===== src/rtl/uart_rx.sv =====
// uart_rx: asynchronous serial receiver with mid-bit sampling.
// The line is synchronised through two flops. A start bit is confirmed at
// its mid-point, each data bit is sampled one bit period later (LSB first),
// and the stop bit decides between a valid strobe and a frame error.
// All outputs come straight from registers.
module uart_rx #(
    parameter int p_DATA_WIDTH = 8,
    parameter int p_PERIOD     = 16
) (
    input  logic                    i_clk,
    input  logic                    i_reset,
    input  logic                    i_rx,
    output logic [p_DATA_WIDTH-1:0] ov_data,
    output logic                    o_valid,
    output logic                    o_frame_err,
    output logic                    o_busy
);

    localparam int CW = (p_PERIOD > 1) ? $clog2(p_PERIOD) : 1;
    localparam int IW = (p_DATA_WIDTH > 0) ? $clog2(p_DATA_WIDTH + 1) : 1;

    // Compare values for the bit-time counter and the bit index.
    localparam logic [CW-1:0] CNT_ONE   = CW'(32'd1);
    localparam logic [CW-1:0] CNT_ZERO  = CW'(32'd0);
    localparam logic [CW-1:0] HALF_LAST = CW'((p_PERIOD / 2) - 1);
    localparam logic [CW-1:0] PER_LAST  = CW'(p_PERIOD - 1);
    localparam logic [IW-1:0] IDX_ONE   = IW'(32'd1);
    localparam logic [IW-1:0] IDX_ZERO  = IW'(32'd0);
    localparam logic [IW-1:0] IDX_LAST  = IW'(p_DATA_WIDTH - 1);

    typedef enum logic [2:0] {
        ST_IDLE  = 3'd0,
        ST_START = 3'd1,
        ST_DATA  = 3'd2,
        ST_STOP  = 3'd3,
        ST_BREAK = 3'd4
    } state_t;

    // Registered state
    state_t                  state_r;
    logic                    rx_meta_r;
    logic                    rx_sync_r;     // synchronised line used by every decision
    logic [CW-1:0]           cnt_r;
    logic [IW-1:0]           idx_r;
    logic [p_DATA_WIDTH-1:0] shift_r;
    logic [p_DATA_WIDTH-1:0] data_r;
    logic                    valid_r;
    logic                    ferr_r;
    logic                    busy_r;

    // Next-state values
    state_t                  state_s;
    logic [CW-1:0]           cnt_s;
    logic [IW-1:0]           idx_s;
    logic [p_DATA_WIDTH-1:0] shift_s;
    logic [p_DATA_WIDTH-1:0] data_s;
    logic                    valid_s;
    logic                    ferr_s;
    logic                    busy_s;
    logic [p_DATA_WIDTH:0]   shift_ext_s;

    // New bit enters at the MSB; dropping bit 0 of the extended vector is a
    // right shift that also works for a one-bit word.
    assign shift_ext_s = {rx_sync_r, shift_r};

    // Two-flop synchroniser for the asynchronous serial line; resets to idle-high.
    always_ff @(posedge i_clk) begin
        if (!i_reset) begin
            rx_meta_r <= 1'b1;
            rx_sync_r <= 1'b1;
        end else begin
            rx_meta_r <= i_rx;
            rx_sync_r <= rx_meta_r;
        end
    end

    // State register plus datapath and output registers.
    always_ff @(posedge i_clk) begin
        if (!i_reset) begin
            state_r <= ST_IDLE;
            cnt_r   <= CNT_ZERO;
            idx_r   <= IDX_ZERO;
            shift_r <= {p_DATA_WIDTH{1'b0}};
            data_r  <= {p_DATA_WIDTH{1'b0}};
            valid_r <= 1'b0;
            ferr_r  <= 1'b0;
            busy_r  <= 1'b0;
        end else begin
            state_r <= state_s;
            cnt_r   <= cnt_s;
            idx_r   <= idx_s;
            shift_r <= shift_s;
            data_r  <= data_s;
            valid_r <= valid_s;
            ferr_r  <= ferr_s;
            busy_r  <= busy_s;
        end
    end

    // Next-state, counter and strobe logic for the frame receiver.
    always_comb begin
        state_s = state_r;
        cnt_s   = cnt_r;
        idx_s   = idx_r;
        shift_s = shift_r;
        data_s  = data_r;
        valid_s = 1'b0;
        ferr_s  = 1'b0;

        case (state_r)
            ST_IDLE: begin
                cnt_s = CNT_ZERO;
                if (!rx_sync_r) begin
                    state_s = ST_START;
                end else begin
                    state_s = ST_IDLE;
                end
            end

            ST_START: begin
                if (cnt_r == HALF_LAST) begin
                    cnt_s = CNT_ZERO;
                    if (rx_sync_r) begin
                        // Low pulse shorter than half a bit: treat as noise.
                        state_s = ST_IDLE;
                    end else begin
                        state_s = ST_DATA;
                        idx_s   = IDX_ZERO;
                    end
                end else begin
                    cnt_s = cnt_r + CNT_ONE;
                end
            end

            ST_DATA: begin
                if (cnt_r == PER_LAST) begin
                    cnt_s   = CNT_ZERO;
                    shift_s = shift_ext_s[p_DATA_WIDTH:1];
                    if (idx_r == IDX_LAST) begin
                        state_s = ST_STOP;
                    end else begin
                        idx_s = idx_r + IDX_ONE;
                    end
                end else begin
                    cnt_s = cnt_r + CNT_ONE;
                end
            end

            ST_STOP: begin
                if (cnt_r == PER_LAST) begin
                    cnt_s = CNT_ZERO;
                    if (rx_sync_r) begin
                        data_s  = shift_r;
                        valid_s = 1'b1;
                        state_s = ST_IDLE;
                    end else begin
                        // Bad stop bit: report once, then wait out any break.
                        ferr_s  = 1'b1;
                        state_s = ST_BREAK;
                    end
                end else begin
                    cnt_s = cnt_r + CNT_ONE;
                end
            end

            ST_BREAK: begin
                cnt_s = CNT_ZERO;
                if (rx_sync_r) begin
                    state_s = ST_IDLE;
                end else begin
                    state_s = ST_BREAK;
                end
            end

            default: begin
                state_s = ST_IDLE;
                cnt_s   = CNT_ZERO;
            end
        endcase

        busy_s = (state_s != ST_IDLE);
    end

    assign ov_data     = data_r;
    assign o_valid     = valid_r;
    assign o_frame_err = ferr_r;
    assign o_busy      = busy_r;

endmodule


===== config.mk =====
export PLATFORM = asap7
export DESIGN_NAME = uart_rx
export DESIGN_NICKNAME = d
export VERILOG_FILES = /design/src/rtl/uart_rx.sv
export SDC_FILE = /design/constraint.sdc
export NUM_CORES = 1
export LEC_CHECK = 0
export CAP_MARGIN = 5
export CORE_ASPECT_RATIO = 1.5
export CORE_MARGIN = 1
export CORE_UTILIZATION = 55
export CORNER = TC
export CTS_BUF_LIST = BUFx4_ASAP7_75t_R
export CTS_CLUSTER_SIZE = 24
export DETAILED_ROUTE_END_ITERATION = 8
export DONT_BUFFER_PORTS = 1
export PLACE_DENSITY_LB_ADDON = 0.1
export SYNTH_ARGS = -nofsm -noshare
export SYNTH_HDL_FRONTEND = slang
export SYNTH_SLANG_ARGS = --single-unit

===== constraint.sdc =====
# times in ps, capacitances in fF
create_clock -name i_clk -period 520 [get_ports i_clk]
set_input_delay 52 -clock i_clk [delete_from_list [all_inputs] [get_ports i_clk]]
set_output_delay 52 -clock i_clk [all_outputs]
set_load 0.5 [all_outputs]

===== asap7_excerpts/config.mk =====
# Some lines of asap7/config.mk
# The design's config.mk overrides what is set with ?=.
export DONT_USE_CELLS          = *x1p*_ASAP7* *xp*_ASAP7*
export DONT_USE_CELLS          += SDF* ICG*
export IO_PLACER_H             ?= M4
export IO_PLACER_V             ?= M5
export MIN_ROUTING_LAYER       ?= M2
export MIN_CLK_ROUTING_LAYER   ?= M4
export MAX_ROUTING_LAYER       ?= M7

===== asap7_excerpts/tech.lef =====
# Some lines of asap7/lef/asap7_tech_1x_201209.lef
LAYER M1
  TYPE ROUTING ;
  DIRECTION VERTICAL ;
  PITCH 0.036 ;
  WIDTH 0.018 ;
END M1
LAYER M2
  TYPE ROUTING ;
  DIRECTION HORIZONTAL ;
  WIDTH 0.018 ;
  PITCH 0.045 0.036 ;
END M2
LAYER M3
  TYPE ROUTING ;
  DIRECTION VERTICAL ;
  PITCH 0.036 ;
  WIDTH 0.018 ;
END M3
LAYER M4
  TYPE ROUTING ;
  DIRECTION HORIZONTAL ;
  PITCH 0.048 ;
  WIDTH 0.024 ;
END M4
LAYER M5
  TYPE ROUTING ;
  DIRECTION VERTICAL ;
  PITCH 0.048 ;
  WIDTH 0.024 ;
END M5
LAYER M6
  TYPE ROUTING ;
  DIRECTION HORIZONTAL ;
  PITCH 0.064 ;
  WIDTH 0.032 ;
END M6
LAYER M7
  TYPE ROUTING ;
  DIRECTION VERTICAL ;
  PITCH 0.064 ;
  WIDTH 0.032 ;
  TYPE ROUTING ;
  DIRECTION VERTICAL ;
END M7
# Some lines of asap7/lef/asap7sc7p5t_28_R_1x_220121a.lef
SITE asap7sc7p5t
  CLASS CORE ;
  SIZE 0.054 BY 0.270 ;
END asap7sc7p5t

===== asap7_excerpts/setRC.tcl =====
# Some lines of asap7/setRC.tcl
# Resistance in kohm and capacitance in fF, per um of wire. Final timing uses extracted values instead.
set_layer_rc -layer M2 -resistance 4.62311E-02 -capacitance 1.84542E-01
set_layer_rc -layer M3 -resistance 3.63251E-02 -capacitance 1.53955E-01
set_layer_rc -layer M4 -resistance 2.03083E-02 -capacitance 1.89434E-01
set_layer_rc -layer M5 -resistance 1.93005E-02 -capacitance 1.71593E-01
set_layer_rc -layer M6 -resistance 1.18619E-02 -capacitance 1.76146E-01
set_layer_rc -layer M7 -resistance 1.25311E-02 -capacitance 1.47030E-01
set_wire_rc -signal -resistance 3.23151E-02 -capacitance 1.73323E-01
set_wire_rc -clock -resistance 5.13971E-02 -capacitance 1.44549E-01

===== asap7_excerpts/cells.lib =====
/* Excerpt of the cell library that the flow read, with its values unchanged. It holds, for a
   selection of cell families, the type with the most total area after synthesis of run 1. Some
   cells of the worst setup path after layout of run 1 are included. Delay tables are given for some
   arcs of that path. Further tables are examples, with their first few index points only. All files
   have the units and conditions of the first. Everything else is left out. */
/* asap7/lib/NLDM/asap7sc7p5t_INVBUF_RVT_TT_nldm_220122.lib.gz */
library (asap7sc7p5t_INVBUF_RVT_TT_nldm_211120) {
  delay_model : table_lookup;
  capacitive_load_unit (1,ff);
  leakage_power_unit : "1pW";
  time_unit : "1ps";
  voltage_unit : "1V";
  nom_temperature : 25;
  nom_voltage : 0.7;
  operating_conditions (PVT_0P7V_25C) {
    process : 1;
    temperature : 25;
    voltage : 0.7;
  }
  cell (INVx1_ASAP7_75t_R) {
    area : 0.04374;
    leakage_power () {
      value : 51.1588;
    }
    pin (Y) {
      direction : output;
      function : "!A";
    }
    pin (A) {
      direction : input;
      capacitance : 0.619928;
    }
  }
}
/* asap7/lib/NLDM/asap7sc7p5t_OA_RVT_TT_nldm_211120.lib.gz */
library (asap7sc7p5t_OA_RVT_TT_nldm_211120) {
  cell (OA211x2_ASAP7_75t_R) {
    area : 0.11664;
    leakage_power () {
      value : 158.446;
    }
    pin (Y) {
      direction : output;
      function : "(A1 * B * C) + (A2 * B * C)";
    }
    pin (A1) {
      direction : input;
      capacitance : 0.488092;
    }
    pin (A2) {
      direction : input;
      capacitance : 0.516908;
    }
    pin (B) {
      direction : input;
      capacitance : 0.393812;
    }
    pin (C) {
      direction : input;
      capacitance : 0.404454;
    }
  }
}
/* asap7/lib/NLDM/asap7sc7p5t_SEQ_RVT_TT_nldm_220123.lib */
library (asap7sc7p5t_SEQ_RVT_TT_nldm_220123) {
  lu_table_template (delay_template_7x7) {
    variable_1 : input_net_transition;
    variable_2 : total_output_net_capacitance;
  }
  power_lut_template (passive_power_template_7x1) {
    variable_1 : input_transition_time;
  }
  cell (DFFHQNx1_ASAP7_75t_R) {
    area : 0.2916;
    leakage_power () {
      value : 229.737;
    }
    pin (QN) {
      direction : output;
      function : "IQN";
      timing () {
        related_pin : "CLK";
        timing_sense : non_unate;
        timing_type : rising_edge;
        cell_fall (delay_template_7x7) {
          index_1 ("5, 10, 20, 40, 80, 160, 320");
          index_2 ("0.72, 1.44, 2.88, 5.76, 11.52, 23.04, 46.08");
          values ( \
            "45.3965, 50.6291, 58.9449, 71.3712, 92.0028, 130.155, 205.035", \
            "47.1353, 52.3665, 60.6831, 73.1098, 93.7363, 131.906, 206.78", \
            "50.4067, 55.6394, 63.9543, 76.3841, 97.0178, 135.181, 210.049", \
            "56.0443, 61.2689, 69.5821, 82.014, 102.663, 140.816, 215.688", \
            "63.7522, 69.0054, 77.3232, 89.7627, 110.403, 148.556, 223.446", \
            "74.2208, 79.4393, 87.7537, 100.194, 120.85, 159.017, 233.905", \
            "88.24, 93.4425, 101.744, 114.199, 134.848, 173.039, 247.907" \
          );
        }
      }
    }
    pin (CLK) {
      direction : input;
      capacitance : 0.474736;
      internal_power () {
        when : "(!D * !QN)";
        fall_power (passive_power_template_7x1) {
          index_1 ("5, 10");
          values ( \
            "0.573837, 0.570405" \
          );
        }
      }
    }
    pin (D) {
      direction : input;
      capacitance : 0.558822;
    }
    ff (IQN,IQNN) {
      clocked_on : "CLK";
      next_state : "!D";
    }
  }
}
/* asap7/lib/NLDM/asap7sc7p5t_SIMPLE_RVT_TT_nldm_211120.lib.gz */
library (asap7sc7p5t_SIMPLE_RVT_TT_nldm_211120) {
  lu_table_template (delay_template_7x7_x1) {
    variable_1 : input_net_transition;
    variable_2 : total_output_net_capacitance;
  }
  cell (AND3x1_ASAP7_75t_R) {
    area : 0.08748;
    leakage_power () {
      value : 100.76;
    }
    pin (Y) {
      direction : output;
      function : "(A * B * C)";
    }
    pin (A) {
      direction : input;
      capacitance : 0.589755;
    }
    pin (B) {
      direction : input;
      capacitance : 0.553015;
    }
    pin (C) {
      direction : input;
      capacitance : 0.55229;
    }
  }
  cell (NAND2x1_ASAP7_75t_R) {
    area : 0.08748;
    leakage_power () {
      value : 91.2355;
    }
    pin (Y) {
      direction : output;
      function : "(!A) + (!B)";
      timing () {
        related_pin : "B";
        timing_sense : negative_unate;
        timing_type : combinational;
        cell_rise (delay_template_7x7_x1) {
          index_1 ("5, 10, 20, 40, 80, 160, 320");
          index_2 ("0.72, 1.44, 2.88, 5.76, 11.52, 23.04, 46.08");
          values ( \
            "8.419, 11.4826, 17.3441, 28.825, 51.5979, 97.0323, 187.847", \
            "10.162, 13.1686, 19.0423, 30.5922, 53.3917, 98.8044, 189.635", \
            "13.3084, 16.7799, 22.6515, 34.1504, 57.0868, 102.469, 193.251", \
            "17.7759, 22.5123, 29.8862, 41.8162, 64.6018, 110.272, 200.694", \
            "24.1527, 30.6965, 40.686, 55.8825, 79.3889, 124.63, 215.237", \
            "33.4962, 42.2914, 56.0224, 77.1194, 108.249, 155.287, 246.146", \
            "47.5216, 58.9688, 78.0247, 106.629, 149.89, 212.137, 307.112" \
          );
        }
      }
    }
    pin (A) {
      direction : input;
      capacitance : 0.990183;
    }
    pin (B) {
      direction : input;
      capacitance : 0.990331;
    }
  }
  cell (OR5x1_ASAP7_75t_R) {
    area : 0.11664;
    pin (Y) {
      direction : output;
      function : "(A) + (B) + (C) + (D) + (E)";
      timing () {
        related_pin : "E";
        timing_sense : positive_unate;
        timing_type : combinational;
        cell_fall (delay_template_7x7_x1) {
          index_1 ("5, 10, 20, 40, 80, 160, 320");
          index_2 ("0.72, 1.44, 2.88, 5.76, 11.52, 23.04, 46.08");
          values ( \
            "45.4282, 49.9858, 57.2298, 69.0952, 89.6148, 127.793, 202.651", \
            "46.5301, 51.051, 58.3369, 70.1981, 90.7104, 128.885, 203.747", \
            "48.4148, 52.9409, 60.2208, 72.0801, 92.6114, 130.787, 205.631", \
            "51.6454, 56.1852, 63.4548, 75.3126, 95.836, 134.026, 208.878", \
            "56.4926, 61.1164, 68.4875, 80.4544, 101.062, 139.182, 214.048", \
            "62.7173, 67.5539, 75.1443, 87.3886, 108.389, 146.953, 221.826", \
            "71.0968, 76.2651, 84.3625, 97.1768, 118.579, 157.382, 232.573" \
          );
        }
      }
    }
    pin (A) {
      direction : input;
      capacitance : 0.516661;
    }
    pin (B) {
      direction : input;
      capacitance : 0.469667;
    }
    pin (C) {
      direction : input;
      capacitance : 0.468006;
    }
    pin (D) {
      direction : input;
      capacitance : 0.468636;
    }
    pin (E) {
      direction : input;
      capacitance : 0.505944;
    }
  }
}

Yosys cells after proc, flatten, opt, wreduce, memory -nomap -nowiden
Cells that the tools add are included.

Bits in registers: 32. Input port bits: 3. Output and inout port bits: 11.

$add $sub $neg: 2. Equality and inequality tests: 11. Mux-type cells: 18. Reduce and logical (&&, ||, !) cells: 8.

Operator list (number): $mux 4 (6); $pmux 4 s2 (2); $mux 3 (5); $pmux 3 s5 (1); $add 4x1->4 const B (2); $eq 4x3->1 const B (2); $ne 2x2->1 const B (4); $eq 3x2->1 const B (2); $reduce_and 3->1 (2); $reduce_and 5->1 (1); $eq 4x4->1 const B (1); $eq 3x1->1 const B (1); $eq 3x3->1 const B (1); $logic_not 3->1 (1); $mux 1 (3); $reduce_bool 3->1 (1); $mux 2 (1); $reduce_and 2->1 (1); $reduce_bool 2->1 (1); $reduce_or 2->1 (1).

Depth between registers and ports, before layout
Gate-level depths: netlist of run 1.

Word-level depth: 5. Gate-level depth with buffers: 7. Mapped depth without buffers: 4.

Worst setup path before layout of run 1
Ideal clock, no wire load.

Kind: register to register. Start point: reg cnt_r[1]. End point: reg data_r[5], in the netlist ov_data[5]. Arrival: 248.9 ps. Data required time: 499.9 ps. Path slack: 251.0 ps. Stages on the path, launching flop included: 7. Clock period less this slack: 269.0 ps. Cells stage by stage: DFFHQNx1 > OR4x1 > OR5x1 > BUFx6f > BUFx12f > NAND2x1 > OA211x2.

Longest elaborated chain between the ends: 2.

Ends and longest elaborated chain: start: declaration (RTL line 43) `logic [CW-1:0] cnt_r;`; start signal: assignment (RTL line 90) `cnt_r <= cnt_s;`; $eq 4x4->1 (RTL line 150) `if (cnt_r == PER_LAST) begin`; $reduce_and 3->1 (no source line); end signal: assignment (RTL line 84) `data_r <= {p_DATA_WIDTH{1'b0}};`; end signal: assignment (RTL line 93) `data_r <= data_s;`; end: declaration (RTL line 46) `logic [p_DATA_WIDTH-1:0] data_r;`.

No other way between the ends. A chain may end at the register's enable or synchronous reset.

Worst setup path in the final report of run 1
Start point: reg cnt_r[0]. End point: reg data_r[0], in the netlist ov_data[0].

Same word-level chain as after synthesis.

The excerpt's cells in the synthesized netlist of run 1
Instances and area: DFFHQNx1 (number 32, area of all instances 9.331 um2); OA211x2 (number 21, area of all instances 2.449 um2); NAND2x1 (number 21, area of all instances 1.837 um2); INVx1 (number 30, area of all instances 1.312 um2); AND3x1 (number 9, area of all instances 0.787 um2); OR5x1 (number 2, area of all instances 0.233 um2); types not in the excerpt (19) (number 50, area of all instances 5.278 um2); all cells (number 165, area of all instances 21.228 um2).

Worst setup path after layout of run 1, arc by arc
Loads are pin plus wire capacitance. Wire resistance can move a delay away from a plain table lookup.

Kind: register to register. Clock arrival at the launching flip-flop: 53.9 ps.

Arc by arc: DFFHQNx1 (pins CLK->QN, edge in and out rise->fall, input wire delay 0.0 ps, input slew 20.6 ps, fanout 7, load 5.97 fF, arc delay 76.9 ps, output arrival 130.8 ps); OR4x1 (pins C->Y, edge in and out fall->fall, input wire delay 0.8 ps, input slew 56.3 ps, fanout 4, load 2.80 fF, arc delay 55.7 ps, output arrival 187.4 ps); OR5x1 (pins E->Y, edge in and out fall->fall, input wire delay 0.3 ps, input slew 29.4 ps, fanout 16, load 13.78 fF, arc delay 100.2 ps, output arrival 287.9 ps); NAND2x1 (pins B->Y, edge in and out fall->rise, input wire delay 2.2 ps, input slew 109.5 ps, fanout 1, load 0.65 fF, arc delay 26.9 ps, output arrival 316.9 ps); OA211x2 (pins B->Y, edge in and out rise->rise, input wire delay 0.1 ps, input slew 28.6 ps, fanout 1, load 0.90 fF, arc delay 31.0 ps, output arrival 348.1 ps).

Arrival: 348.2 ps. Data required time: 562.6 ps. Path slack: 214.4 ps.

==> flow_summary.toml, run 1 <==
[timing]
slew_headroom_pct = 58.9
fin_crit_sh_pct = 58.8
max_freq_mhz = 3270
final_max_slew_viol_count = 0
rsz0062_at_grt = "no"
worstMarginPinSlew_ps = 131
whs_ps = 7.45
hold_violations = 0
skew_ps = 2.98
finalSetupViolations = 0
setup-tns-final_ps = 0
fin_crit_ps = 306

[clock_tree]
cts_max_level = 2
cts.sinks = 32
cts_tree = "built"
cts-buffers-inserted = 5
cts_resized = 0
clock-root-buffer = "BUFx4"
clkLatencyLatePin_ps = 54
cts_max_path_buffers = 2
path_clk_slew_ps = 21

[finish]
drive_above_1_share_pct = 29.1
areaGrowthSynthToFinish_pct = 6.18
antenna_cells = 0
final_cells = 219
final_core_utilization_pct = 61.6
nFillCells = 194
fin_nets = 167

[routing]
drc_errors = 0
num_vias = 1309
vias_per_cell = 5.98
wl_per_cell_um = 1.45
routed_wl_um = 318
first_pass_iters = 2
first_iter_violations = 44
ant_nets = 0

[min_path]
min_to = "o_busy$_SDFF_PN0_"
min_from = "i_reset"
holdPathStages = 1
hold_path_class = "in2reg"

[power]
combPwrFrac_pct = 2.1
power_frac_clock_pct = 36.8
worst_ir_drop_vdd_uv = 2410
p_per_area_nw_per_um2 = 5370
switching_power_mw = 0.0276
p_int_mw = 0.0935
power_mw = 0.121
p_seq_share_pct = 61.0
p_leak_nw = 20.1
swShare_pct = 22.8

[setup_path]
path_class = "reg2reg"
rr_worst_depth = 4
cp_data_arrival_time_ps = 348
r2r-start = "cnt_r[0]$_SDFF_PN0_"
required_ps = 563
r2r_slack_ps = 214
cp_max_fo = 16
regToRegEndpoint = "ov_data[0]$_SDFFE_PN0P_"
startpoint_type = "register"
cp-end-kind = "register"

[die]
die_x_um = 7.07
die_area_um2 = 67.9
die_y_um = 9.61
io-pin-count = 14
num_rows = 27
start_util_pct = 58.0
core_um2 = 36.6

[synthesis]
yosys.area.top_type = "DFFHQNx1"
yosys_warnings = 1
netlist_top_cells_count = "32 x DFFHQNx1, 30 x INVx1, 21 x NAND2x1, 21 x OA211x2, 9 x AND3x1"
synthCells = 165
synthArstFlopShare_pct = 0
synth_fp_nets = 168
netlist_area_um2 = 21.2
synth_top_flop_cell = "DFFHQNx1"
synth_most_common_cell = "DFFHQNx1"
avgSynthCellArea_um2 = 0.129
netlist_top_cells_area = "DFFHQNx1 44%, OA211x2 12%, NAND2x1 8.7%, INVx1 6.2%, AND3x1 3.7%"
ys_types = 25
synth-seq-area-share_pct = 44.0
synth_top_area_share_pct = 44.0
ys_ff_latch = 32

[run]
drv_cap = 0

[grt]
grt.overflow.total = 0
grt_max_degree = 25
grtUsageTotal_pct = 6.28
grt_pass1_wl_um = 547
grt_pass1_vias = 1231

[placed_design]
place.gp.congestion = 0.497
dp_hpwl_um = 217
dp_cells = 208
io_buffer_count = 0

[outcome]
status = "finished, final reports clean"
## layout make-up
type                       count  area (µm²)  area share, %
clock inverter                 3       0.190          0.841
tap                           54        1.57           6.99
clock buffer                   5       0.510           2.26
multi-input combinational     92        9.40           41.7
inverter                      30        1.31           5.82
timing repair buffer           3       0.219          0.970
sequential                    32        9.33           41.4
## how the worst max path moves through the flow
| stage | endpoint | from | cells past startpoint |
|---|---|---|---|
| global route | ov_data[0]$_SDFFE_PN0P_ | cnt_r[0]$_SDFF_PN0_ | 4 |
| global placement | ov_data[5]$_SDFFE_PN0P_ | cnt_r[0]$_SDFF_PN0_ | 4 |
| detailed placement | ov_data[0]$_SDFFE_PN0P_ | cnt_r[0]$_SDFF_PN0_ | 4 |
| finish | ov_data[0]$_SDFFE_PN0P_ | cnt_r[0]$_SDFF_PN0_ | 4 |
| CTS | ov_data[0]$_SDFFE_PN0P_ | cnt_r[0]$_SDFF_PN0_ | 4 |
| floorplan | ov_data[5]$_SDFFE_PN0P_ | cnt_r[1]$_SDFF_PN0_ | 6 |
## worst max-delay path: stages (launching register included)
cell and delay [ps]:
DFFHQNx1 77, OR4x1 56, OR5x1 100, NAND2x1 27, OA211x2 31
## logic make-up after synthesis
family          share of synthesized area (%)
buf+inv                                  11.7
compound gates                           19.1
flops                                    44.0
xor+xnor                                0.755
simple gates                             24.5
## cells in the final DEF (no fill, tap or decap), types with 2 or more instances in the layout
master,Yosys,routed
AO21x1,2,2
BUFx4,0,5
AND4x1,3,3
OR4x1,4,4
DFFHQNx1,32,32
NOR2x1,5,5
INVx2,0,2
INVx1,30,30
OR5x1,2,2
OA211x2,21,21
AND3x1,9,9
OAI21x1,2,2
AND2x2,6,6
BUFx2,5,3
OR3x1,2,2
OA21x2,7,7
AND5x1,2,2
NAND2x1,21,21
## metrics by stage
stage	setup WS, ps	area [µm²]
after detailed placement	213	21.6
after global routing	202	22.5
final	214	22.5
after global placement	214	21.6
after CTS	214	22.5
after floorplan	251	21.2
## power by group through the flow
stage	Combinational, mW	Sequential (mW)	Clock [mW]
finish	0.00259	0.0739	0.0446
global route	0.00275	0.0739	0.0472
CTS	0.00263	0.0739	0.0450
detailed placement	0.00190	0.0769	0
global placement	0.00186	0.0769	0
floorplan	0.00353	0.0764	0
## registers in the layout (all words and copies together) (netlist names)
signal / cells
cnt_r: 4
idx_r: 4
o_busy: 1
o_frame_err: 1
o_valid: 1
ov_data: 8
rx_meta_r: 1
rx_sync_r: 1
shift_r: 8
state_r: 3
## repair_timing
action | in CTS | in global routing
hold buffers | 3 | 0
setup buffers | 0 | 0
hold endpoints to repair | 6 | 0
## routing by layer
metal / wire length, µm / vias up / GRT usage, %
M1: - / 550 / -
M7: 0 / - / 0
M3: 169 / 36 / 13.3
M6: 0 / 0 / 0
M2: 118 / 711 / 12.2
M5: 11 / 0 / 2.70
M4: 19 / 12 / 2.28
No activity file was read; power rests on OpenSTA's default activity.
==> inputs of run 2 (changes only) <==
- clock period: 520 -> 270 ps (I/O delays scaled with it)
==> flow_summary.toml, run 2 (synthesis results as in run 1) <==
[placed_design]
dp_hpwl_um = 229
place.gp.congestion = 0.489
io_buffer_count = 0

[power]
p_per_area_nw_per_um2 = 10300
worst_ir_drop_vdd_uv = 4290
p_leak_nw = 21.8
power_mw = 0.240

[die]
die_y_um = 9.61
die_area_um2 = 67.9
die_x_um = 7.07
num_rows = 27
core_um2 = 36.6
start_util_pct = 58.0
io-pin-count = 14

[clock_tree]
cts_max_path_buffers = 2
path_clk_slew_ps = 21
cts_tree = "built"
post-cts-setup-buffers = 0
clkLatencyLatePin_ps = 54
cts-buffers-inserted = 5
cts_max_level = 2
cts_resized = 0
clock-root-buffer = "BUFx4"
cts.sinks = 32

[timing]
slew_headroom_pct = 71.0
skew_ps = 3.32
final_max_slew_viol_count = 0
fin_crit_sh_pct = 93.8
max_freq_mhz = 3950
worstMarginPinSlew_ps = 92.7
setup-tns-final_ps = 0
hold_violations = 0
rsz0062_at_grt = "no"
finalSetupViolations = 0
fin_crit_ps = 253

[outcome]
status = "finished, final reports clean"

[routing]
vias_per_cell = 6.09
wl_per_cell_um = 1.37
num_vias = 1382
first_iter_violations = 56
first_pass_iters = 4
routed_wl_um = 311
drc_errors = 0
ant_nets = 0

[grt]
gr-max-usage-layer = "M3"
grt_pass1_wl_um = 555
gr-usage-m3_pct = 12.9
grt_max_degree = 31
grt_pass1_vias = 1338
grt.overflow.total = 0
use_m2_pct = 12.6
use_m4_pct = 2.40
grtUsageTotal_pct = 6.24

[setup_path]
worstPathBufferInverterCount = 1
path_class = "reg2reg"
critical-path-slowest-cell = "DFFHQNx1"
cp_max_fo = 16
cp-end-kind = "register"
cp_data_arrival_time_ps = 296
required_ps = 313
startpoint_type = "register"
crit_family = "simple AND/OR/NAND/NOR gates"
cp_cell_sequence = "OR4x1 -> OR5x1 -> BUFx3 -> NAND2x1 -> OA211x2"
max_stage_delay_ps = 63

[finish]
layout_common_cells = "32 x DFFHQNx1, 30 x INVx1, 21 x NAND2x1, 21 x OA211x2, 9 x AND3x1"
antenna_cells = 0
final_common_cell = "DFFHQNx1"
nFillCells = 206
areaGrowthSynthToFinish_pct = 9.69
drive_above_1_share_pct = 32.4
fin_nets = 175

[min_path]
hold_path_class = "in2reg"

[run]
drv_cap = 0
-- run 2: cell count changes in the layout (fill, tap and decap cells not counted), sizes merged --
cell,previous run,this run
BUF,8,17
INV,33,32
-- run 2: worst min-delay path, cell delays in order --
cell and delay [ps]:
BUFx2 15, INVx1 6, BUFx2 16, NAND2x1 7
-- run 2: final timing paths --
check,from,endpoint,slack (ps),cells past startpoint
worst min-delay path,i_rx,rx_meta_r$_SDFF_PN1_,3,4
worst max-delay path,cnt_r[3]$_SDFF_PN0_,ov_data[1]$_SDFFE_PN0P_,17,5
worst max register to register,cnt_r[3]$_SDFF_PN0_,ov_data[1]$_SDFFE_PN0P_,17,5
worst min register to register,rx_meta_r$_SDFF_PN1_,rx_sync_r$_SDFF_PN1_,47,1
-- run 2: metrics by stage --
step	util, %	worst slack, ps	hold slack, ps	cells	cell area (µm²)
finish	63.6	16.8	2.86	227	23.3
global route	63.6	9.91	3.09	227	23.3
CTS	63.6	19.7	2.55	227	23.3
detailed placement	61.0	17.5	25.6	216	22.3
global placement	61.0	20.8	26.7	216	22.3
floorplan	-	1.01	28.3	165	21.2
-- run 2: routing by layer --
metal / vias to the layer above / routed length [µm]
M1: 566 / -
M2: 737 / 111
M3: 60 / 169
M4: 19 / 19
M5: 0 / 11
M6: 0 / 0
M7: - / 0
-- run 2: power breakdown --
part	internal, mW	switching, mW	total [mW]
clock network	0.0424	0.0487	0.0911
logic	0.00301	0.00436	0.00739
registers	0.141	0.000883	0.142
total	0.186	0.0539	0.240
-- run 2: timing repair --
action | in CTS | in global routing
hold endpoints to repair | 29 | 0
hold buffers | 3 | 0
endpoints found under the setup margin | 0 | 0
-- run 2: cell type report --
class / count / area, µm² / area share, %
multi-input combinational: 92 / 9.40 / 40.4
inverter: 30 / 1.31 / 5.64
tap: 54 / 1.57 / 6.76
clock buffer: 6 / 0.612 / 2.63
timing repair buffer: 11 / 0.919 / 3.94
clock inverter: 2 / 0.131 / 0.564
sequential: 32 / 9.33 / 40.1
==> inputs of run 3 (changes only) <==
- CAP_MARGIN: 5 -> 25
- clock period: 270 -> 220 ps (I/O delays scaled with it)
==> flow_summary.toml, run 3 (synthesis results as in run 1) <==
[outcome]
status = "finished with violations"
violations = "negative hold slack, negative setup slack"

[clock_tree]
clock-root-buffer = "BUFx4"
clkLatencyLatePin_ps = 53
cts.sinks = 32
cts_max_level = 2
cts-hold-fix-buffers = 8
cts_tree = "built"
cts-buffers-inserted = 5
cts_max_path_buffers = 2
path_clk_slew_ps = 20
cts_resized = 0

[power]
switching_power_mw = 0.0610
combPwrFrac_pct = 3.2
p_leak_nw = 25.7
p_per_area_nw_per_um2 = 11300
power_frac_clock_pct = 35.2
swShare_pct = 21.6
worst_ir_drop_vdd_uv = 4560
p_seq_share_pct = 61.6
p_int_mw = 0.221

[timing]
worstMarginPinSlew_ps = 48.8
rsz0062_at_grt = "yes"
hold_violations = 26
final_max_slew_viol_count = 0
skew_ps = 2.59
slew_headroom_pct = 84.8
max_freq_mhz = 4310
fin_crit_sh_pct = 106
finalSetupViolations = 16
fin_crit_ps = 232
layout_setup_ws_ps = -12.1
whs_ps = -31.6

[routing]
ant_nets = 0
num_vias = 1438
wl_per_cell_um = 1.34
vias_per_cell = 5.87
wl_m3_um = 173
m2_length_um = 125
top_layer_used = "M5"
routed_wl_um = 328
first_pass_iters = 2
drc_errors = 0
wl_m4_um = 16
first_iter_violations = 19

[placed_design]
dp_cells = 230
place.gp.congestion = 0.502
io_buffer_count = 0
dp_hpwl_um = 241
pre_cts_ws_ps = -11.7

[die]
core_um2 = 36.6
num_rows = 27
io-pin-count = 14
die_area_um2 = 67.9
die_y_um = 9.61
die_x_um = 7.07
start_util_pct = 58.0

[grt]
grt_pass1_vias = 1376
grtUsageTotal_pct = 6.51
grt_pass1_wl_um = 572
grt_max_degree = 31
grt.overflow.total = 0

[finish]
antenna_cells = 0
nFillCells = 197
fin_nets = 194
final_cells = 245
final_common_cell = "DFFHQNx1"
layout_common_cells = "32 x DFFHQNx1, 30 x INVx1, 21 x NAND2x1, 21 x OA211x2, 19 x BUFx3"
areaGrowthSynthToFinish_pct = 18.3
drive_above_1_share_pct = 39.3

[setup_path]
required_ps = 262
startpoint_type = "register"
r2r_slack_ps = -12
path_class = "reg2reg"
cp_data_arrival_time_ps = 274
cp-end-kind = "register"
cp_max_fo = 16

[min_path]
hold_path_class = "in2reg"

[run]
drv_cap = 0
==> run 3: cell types whose count changed in the layout (fill, tap and decap cells not counted) <==
cell,delta
BUFx3,+11
BUFx2,+5
BUFx6f,+3
AND5x1,-1
AND5x2,+1
BUFx4,-1
INVx2,+1
INVx3,-1
==> run 3: final timing paths <==
kind                                               from                      end  cells past startpoint
worst max-delay path                cnt_r[3]$_SDFF_PN0_  ov_data[7]$_SDFFE_PN0P_                      5
worst min-delay path                            i_reset   o_frame_err$_SDFF_PN0_                      1
worst max register to register      cnt_r[3]$_SDFF_PN0_  ov_data[7]$_SDFFE_PN0P_                      5
worst min register to register  shift_r[0]$_SDFFE_PN0P_  ov_data[0]$_SDFFE_PN0P_                      2
==> run 3: timing repair <==
action | CTS | global route
setup buffers | 0 | 1
pin swaps | 3 | 3
setup endpoints to repair | 14 | 19
hold endpoints to repair | 32 | 26
==> run 3: layer usage <==
layer	vias up	track usage [%]
M1	603	-
M2	780	12.3
M3	39	14.1
M4	16	2.09
M5	0	3.07
M6	0	0
M7	-	0
==> run 3: power by group through the flow <==
stage	logic (mW)	clock network, mW	registers, mW
detailed placement	0.00733	0	0.181
CTS	0.00901	0.100	0.174
global route	0.00948	0.106	0.174
floorplan	0.00838	0	0.180
global placement	0.00717	0	0.181
finish	0.00908	0.0995	0.174
==> run 3: critical path: stages, from the launching register on <==
cell	delay (ps)
DFFHQNx1	56
OR4x1	49
OR5x1	45
BUFx6f	28
NAND2x1	13
OA211x2	27
==> run 3: per-stage QoR <==
step | setup TNS (ps) | total power [mW] | utilization, % | instance area, µm²
2_1_floorplan | -422 | 0.189 | - | 21.5
3_3_place_gp | -92.2 | 0.188 | 65.3 | 23.9
3_5_place_dp | -120 | 0.188 | 65.3 | 23.9
4_1_cts | -107 | 0.283 | 68.6 | 25.1
5_1_grt | -204 | 0.289 | 68.6 | 25.1
6_report | -124 | 0.282 | 68.6 | 25.1
==> run 3: area by class of cell <==
type,count,area [µm²],area share (%)
Clock inverter,2,0.117,0.465
Clock buffer,5,0.510,2.03
Tap cell,54,1.57,6.27
Sequential cell,32,9.33,37.2
Multi-Input combinational cell,92,9.58,38.2
Inverter,30,1.31,5.23
Timing Repair Buffer,30,2.68,10.7
